## config.mk

```make
export PLATFORM = ihp-sg13g2
export DESIGN_NAME = uart_tx_arbiter
export DESIGN_NICKNAME = d
export VERILOG_FILES = /design/src/rtl/uart_pkg.sv /design/src/rtl/rr_pick.sv /design/src/rtl/uart_tx_arbiter.sv
export SDC_FILE = /design/constraint.sdc
export NUM_CORES = 1
export LEC_CHECK = 0
export BUFFER_PORTS_ARGS = -buffer_cell sg13g2_buf_2
export CORE_AREA = 22 22 131 134
export CTS_CLUSTER_DIAMETER = 40
export DETAILED_ROUTE_END_ITERATION = 7
export DIE_AREA = 0 0 153 156
export GPL_ROUTABILITY_DRIVEN = 0
export PLACE_DENSITY_LB_ADDON = 0.12
export SYNTH_ARGS = -nofsm -noshare
export SYNTH_HDL_FRONTEND = slang
export SYNTH_SLANG_ARGS = --single-unit
```

## constraint.sdc

```tcl
create_clock -name clk -period 4.33 [get_ports clk]
set_input_delay 0.866 -clock clk [delete_from_list [all_inputs] [get_ports clk]]
set_output_delay 0.866 -clock clk [all_outputs]
set_load 0.01 [all_outputs]
```

## src/rtl/uart_pkg.sv

```systemverilog
// Shared UART definitions: arbiter state encoding, default byte width and
// the transmitter handshake contract used by both the TX and RX paths.
//
// Transmitter handshake contract:
//   - tx_start is a single-cycle pulse; tx_data is valid in that cycle and
//     is held by the producer until the next start.
//   - tx_busy rises the cycle after tx_start and stays high through the
//     stop bit. A new start may only be issued once busy has fallen.
//   - busy seen high without a preceding start (foreign or late activity)
//     blocks new starts until it falls.
package uart_pkg;

  localparam int unsigned DATA_W_DEF = 8;

  typedef enum logic [1:0] {
    IDLE      = 2'd0,
    SEND      = 2'd1,
    WAIT_BUSY = 2'd2,
    WAIT_DONE = 2'd3
  } TxArbState;

  // Increment an 8-bit counter, holding it once it reaches lim.
  function automatic logic [7:0] sat_inc8(input logic [7:0] v, input logic [7:0] lim);
    if (v >= lim) begin
      return v;
    end
    return v + 8'd1;
  endfunction

endpackage

```

## src/rtl/rr_pick.sv

```systemverilog
// Combinational round-robin find-first: searches upward from ptr+1 and
// wraps modulo N; the pointer position itself is examined last.
module rr_pick #(
  parameter  int unsigned N  = 4,
  localparam int unsigned IW = $clog2(N)
) (
  input  logic [N-1:0]  req,
  input  logic [IW-1:0] ptr,
  output logic [N-1:0]  win,
  output logic [IW-1:0] idx,
  output logic          any
);

  logic [IW-1:0] cand;

  // First requester after the pointer wins; the previous owner loses ties.
  always_comb begin
    win  = '0;
    idx  = '0;
    any  = 1'b0;
    cand = '0;
    for (int unsigned i = 1; i <= N; i++) begin
      cand = IW'((32'(ptr) + i) % N);
      if (!any && req[cand]) begin
        any       = 1'b1;
        idx       = cand;
        win[cand] = 1'b1;
      end
    end
  end

endmodule

```

## src/rtl/uart_tx_arbiter.sv

```systemverilog
// Round-robin arbiter sharing one byte-wide UART transmitter among NUM_REQ
// requesters. Grants are held for a packet, bounded by a burst limit and an
// inactivity timeout while waiting for the next byte.
module uart_tx_arbiter
  import uart_pkg::*;
#(
  parameter int unsigned NUM_REQ     = 4,
  parameter int unsigned DATA_W      = DATA_W_DEF,
  parameter int unsigned MAX_BURST   = 16,
  parameter int unsigned GAP_TIMEOUT = 255
) (
  input  logic                        clk,
  input  logic                        i_reset_n,
  input  logic [NUM_REQ-1:0]          i_req_valid,
  input  logic [NUM_REQ-1:0]          i_req_last,
  input  logic [NUM_REQ*DATA_W-1:0]   i_req_data,
  output logic [NUM_REQ-1:0]          o_req_ready,
  output logic [NUM_REQ-1:0]          o_grant,
  output logic                        o_tx_start,
  output logic [DATA_W-1:0]           o_tx_data,
  input  logic                        i_tx_busy
);

  localparam int unsigned IW = $clog2(NUM_REQ);
  localparam logic [IW-1:0] LAST_RST    = IW'(NUM_REQ - 1);
  localparam logic [7:0]    MAX_BURST_W = 8'(MAX_BURST);
  localparam logic [7:0]    GAP_W       = 8'(GAP_TIMEOUT);

  TxArbState     r_state;
  logic [IW-1:0] r_last;
  logic [7:0]    r_burst;
  logic [7:0]    r_gap;
  logic          r_end;

  logic [NUM_REQ-1:0] pick_win;
  logic [IW-1:0]      pick_idx;
  logic               pick_any;

  logic [DATA_W-1:0]  req_data [NUM_REQ];
  logic               sel_valid;
  logic               sel_last;
  logic [DATA_W-1:0]  sel_data;
  logic               accept;
  logic [7:0]         burst_inc;
  logic [7:0]         gap_inc;

  // Unpack the flat data bus into one byte per requester.
  for (genvar k = 0; k < NUM_REQ; k++) begin : g_unpack
    assign req_data[k] = i_req_data[k*DATA_W +: DATA_W];
  end

  rr_pick #(
    .N(NUM_REQ)
  ) u_pick (
    .req (i_req_valid),
    .ptr (r_last),
    .win (pick_win),
    .idx (pick_idx),
    .any (pick_any)
  );

  // While granted, r_last is the owner's index, so it selects the byte lane.
  assign sel_valid = i_req_valid[r_last];
  assign sel_last  = i_req_last[r_last];
  assign sel_data  = req_data[r_last];
  assign accept    = (r_state == SEND) && sel_valid && !i_tx_busy;
  assign burst_inc = r_burst + 8'd1;
  assign gap_inc   = r_gap + 8'd1;

  // Accept strobe goes only to the owner, only in SEND with the line free.
  always_comb begin
    o_req_ready = '0;
    if (accept) begin
      o_req_ready[r_last] = 1'b1;
    end
  end

  // Arbitration FSM, counters and registered transmitter outputs.
  always_ff @(posedge clk) begin
    if (!i_reset_n) begin
      r_state    <= IDLE;
      o_grant    <= '0;
      o_tx_start <= 1'b0;
      o_tx_data  <= '0;
      r_last     <= LAST_RST;
      r_burst    <= '0;
      r_gap      <= '0;
      r_end      <= 1'b0;
    end else begin
      o_tx_start <= 1'b0;
      case (r_state)
        IDLE: begin
          if (pick_any) begin
            o_grant <= pick_win;
            r_last  <= pick_idx;
            r_burst <= '0;
            r_gap   <= '0;
            r_state <= SEND;
          end
        end
        SEND: begin
          if (accept) begin
            o_tx_data  <= sel_data;
            o_tx_start <= 1'b1;
            r_burst    <= sat_inc8(r_burst, MAX_BURST_W);
            // Packet end and burst limit on the same byte release only once.
            r_end      <= sel_last || (burst_inc == MAX_BURST_W);
            r_state    <= WAIT_BUSY;
          end else begin
            r_gap <= gap_inc;
            if (gap_inc == GAP_W) begin
              o_grant <= '0;
              r_state <= IDLE;
            end
          end
        end
        WAIT_BUSY: begin
          if (i_tx_busy) begin
            r_state <= WAIT_DONE;
          end
        end
        WAIT_DONE: begin
          if (!i_tx_busy) begin
            if (r_end) begin
              o_grant <= '0;
              r_state <= IDLE;
            end else begin
              r_gap   <= '0;
              r_state <= SEND;
            end
          end
        end
        default: begin
          o_grant <= '0;
          r_state <= IDLE;
        end
      endcase
    end
  end

endmodule

```

==> impl_metrics.py <==
metrics = {
    "routing": {
        "routed_wl_um": 8660,
        "viasPerCell": 5.64,
        "route.metal3.wl_um": 3830,
        "drtAntennaViolNets": 0,
        "metal2Wirelength_um": 4670,
        "drc": 0,
        "vias": 2046,
        "wl_per_cell_um": 23.9,
        "drt-initial-drc-count": 126,
        "wl_metal4_um": 147,
        "first_pass_iters": 4,
    },
    "timing": {
        "hold_viol": 0,
        "setup_ws_ns": 1.80,
        "fin_crit_sh": 0.584,
        "period_minus_slack_ns": 2.53,
        "clock_skew_ns": 0.00416,
        "holdWs_ns": 0.276,
        "rsz0062_at_grt": "false",
        "timing.fmax_ghz": 0.395,
        "tns_ns": 0,
        "setup_viol": 0,
        "finalMaxSlewViolations": 0,
        "slew_headroom": 0.831,
        "fanout_violations": 0,
        "worst_pin_slew_ns": 0.425,
    },
    "floorplanning": {
        "ios": 60,
        "design.die.area_um2": 23900,
        "taps": 0,
        "core-area_um2": 11900,
        "initial_utilization": 0.338,
        "die_h_um": 156,
        "rows": 29,
        "die_w_um": 153,
    },
    "global_route": {
        "grt_overflow": 0,
        "grt_max_degree": 9,
        "grt_pass1_vias": 2150,
        "grt_pass1_wl_um": 13500,
        "grtUsageTotal": 0.0519,
        "antenna_found_initial": 0,
    },
    "power_and_ir_drop": {
        "power_leakage_nw": 448,
        "power_w": 0.000887,
        "ir_worst_vdd_uv": 1980,
        "p_per_area_nw_per_um2": 180,
    },
    "critical_path": {
        "end_kind": "output pin",
        "critical_path_class": "in -> out",
        "start_kind": "input pin",
        "r2r_setup_slack_ns": 2.82,
        "path_cells": "buf_2 > mux2_1 > a22oi_1 > nand2b_1 > nor3_1 > buf_2",
        "critPathMaxFanout": 7,
        "critPathSlowestCell": "nand2b_1",
        "path_common_cell": "buf_2",
        "slowest_delay_ns": 0.24,
        "cp.required_ns": 3.46,
        "worstPathArrival_ns": 1.66,
        "crit-reg2reg-capture": "o_grant[0]",
        "r2r_cells": 5,
        "r2r-start": "r_last[0]",
    },
    "min_path": {
        "hp-start": "r_burst[5]",
        "min_path_cells": 1,
        "hold_class": "reg -> reg",
        "hold_path_end": "r_burst[5]",
    },
    "clocking": {
        "ctsHoldBuffers": 0,
        "cts_setup_buffers": 0,
        "cts.path.max_buffers": 2,
        "cts_made_buffers": 9,
        "path_clk_slew_ns": 0.04,
        "cts_sinks": 34,
        "clk_latency_ns": 0.23,
        "h-tree-depth": 3,
        "cts_resized": 0,
        "cts_tree": "built",
        "clock-root-buffer": "buf_4",
    },
    "yosys": {
        "ys_seq_area_frac": 0.415,
        "synth.distinct_cells": 29,
        "avgSynthCellArea_um2": 15.9,
        "syn-cell-area_um2": 4010,
        "postSynthCellCount": 253,
        "ys_ff_latch": 34,
        "synth_warnings": 1,
    },
    "layout": {
        "layout-drive-gt1-share": 0.187,
        "n_antenna_cell": 0,
        "layoutNonFillerInstCount": 363,
        "synthToLayoutAreaGrowth_pct": 22.7,
        "nNetsFinal": 402,
    },
    "placed_design": {
        "io_buffers": 59,
        "place_inst": 348,
        "hpwl_um": 6890,
        "pre_cts_slack_ns": 1.78,
    },
    "run": {
        "max-cap-violations": 0,
    },
    "status": {
        "status": "finished, final reports clean",
    },
}
[worst max path at each step]
stage,from,endpoint,slack [ns],cells after the start
3_3_place_gp,i_req_valid[2],o_req_ready[1],1.83,6
3_5_place_dp,i_req_valid[2],o_req_ready[1],1.78,6
4_1_cts,i_req_valid[2],o_req_ready[1],1.77,6
2_1_floorplan,i_req_valid[2],o_req_ready[1],1.85,7
6_report,i_req_valid[2],o_req_ready[1],1.80,6
5_1_grt,i_req_valid[2],o_req_ready[1],1.69,6
[layer usage]
| metal | global-route usage | share of wire |
|---|---|---|
| Metal2 | 0.136 | 0.54 |
| Metal3 | 0.0790 | 0.44 |
| Metal4 | 0 | 0.017 |
| Metal5 | 0 | 0.0012 |
[placed cells by master, fill, tap and decap left out]
cell      count
nor2_1       22
o21ai_1      18
nor2b_1       4
inv_1        18
a221oi_1      3
buf_1        18
nand4_1       6
tiehi        34
nor4_1        3
buf_4         9
nor3_1        6
and3_1        2
a21o_1        5
buf_2        59
mux4_1       11
nand2b_1     13
a21oi_1      23
nand2_1      35
a22oi_1       4
dfrbpq_1     34
mux2_1        7
and4_1        2
nand3b_1      2
nand3_1       9
or4_1         1
or2_1         1
and2_1        9
or3_1         5
[Yosys cell counts, drive strengths merged]
cell type	n	area, um^2
and3	2	25.4
and2	9	81.6
nor4	3	32.7
nand3	9	81.6
nand2b	13	118
tiehi	1	7.26
or3	5	63.5
mux4	11	419
or4	1	14.5
dfrbpq	34	1670
nor2	22	160
or2	1	9.07
a21o	5	63.5
nor2b	4	36.3
a22oi	4	43.4
and4	2	29.0
a221oi	3	43.5
inv	12	65.3
buf	15	156
nand4	6	65.3
nand3b	2	25.4
nor3	6	54.4
nand2	35	254
o21ai	18	163
mux2	7	127
a21oi	23	209
[where the power goes]
part           internal [W]  switching, W
sequential         0.000455     0.0000127
clock             0.0000802     0.0000803
combinational      0.000128      0.000130
total              0.000664      0.000223
[cell families (layout without fill, tap and decap cells)]
group                  Yosys count  in the layout  share of synthesized area
flip-flops                      34             34                      0.415
AND/OR/NAND/NOR                120            120                      0.262
AO/OA/AOI/OAI                   53             53                      0.130
other                            1             34                    0.00181
multiplexers                    18             18                      0.136
buffers and inverters           27            104                     0.0552
[per-stage QoR]
stage,util,cell area [um^2]
after floorplan,-,4250
after global placement,0.401,4760
after detailed placement,0.401,4760
after CTS,0.414,4930
after global routing,0.414,4930
final,0.414,4930
[worst max-delay path: cells and delay by family]
| kind | cells | cell delay (ns) |
|---|---|---|
| AOI/OAI and AO/OA | 1 | 0.10 |
| buffers and inverters | 2 | 0.20 |
| and+or+nand+nor | 2 | 0.38 |
| muxes | 1 | 0.11 |
[final cells by class]
class                           count  area, um^2
Clock buffer                        9         131
Clock inverter                      6        32.7
Fill cell                         781        6970
Inverter                           12        65.3
Multi-Input combinational cell    191        2120
Sequential cell                    34        1670
Tie cell                           34         247
Timing Repair Buffer               77         666
[sequential cells by signal, indices dropped and copies added, names as in the netlist]
| signal | flops |
|---|---|
| o_tx_data | 8 |
| o_grant | 4 |
| r_end | 1 |
| o_tx_start | 1 |
| r_state | 2 |
| r_burst | 8 |
| r_last | 2 |
| r_gap | 8 |
Power figures use the tool's default switching activity.
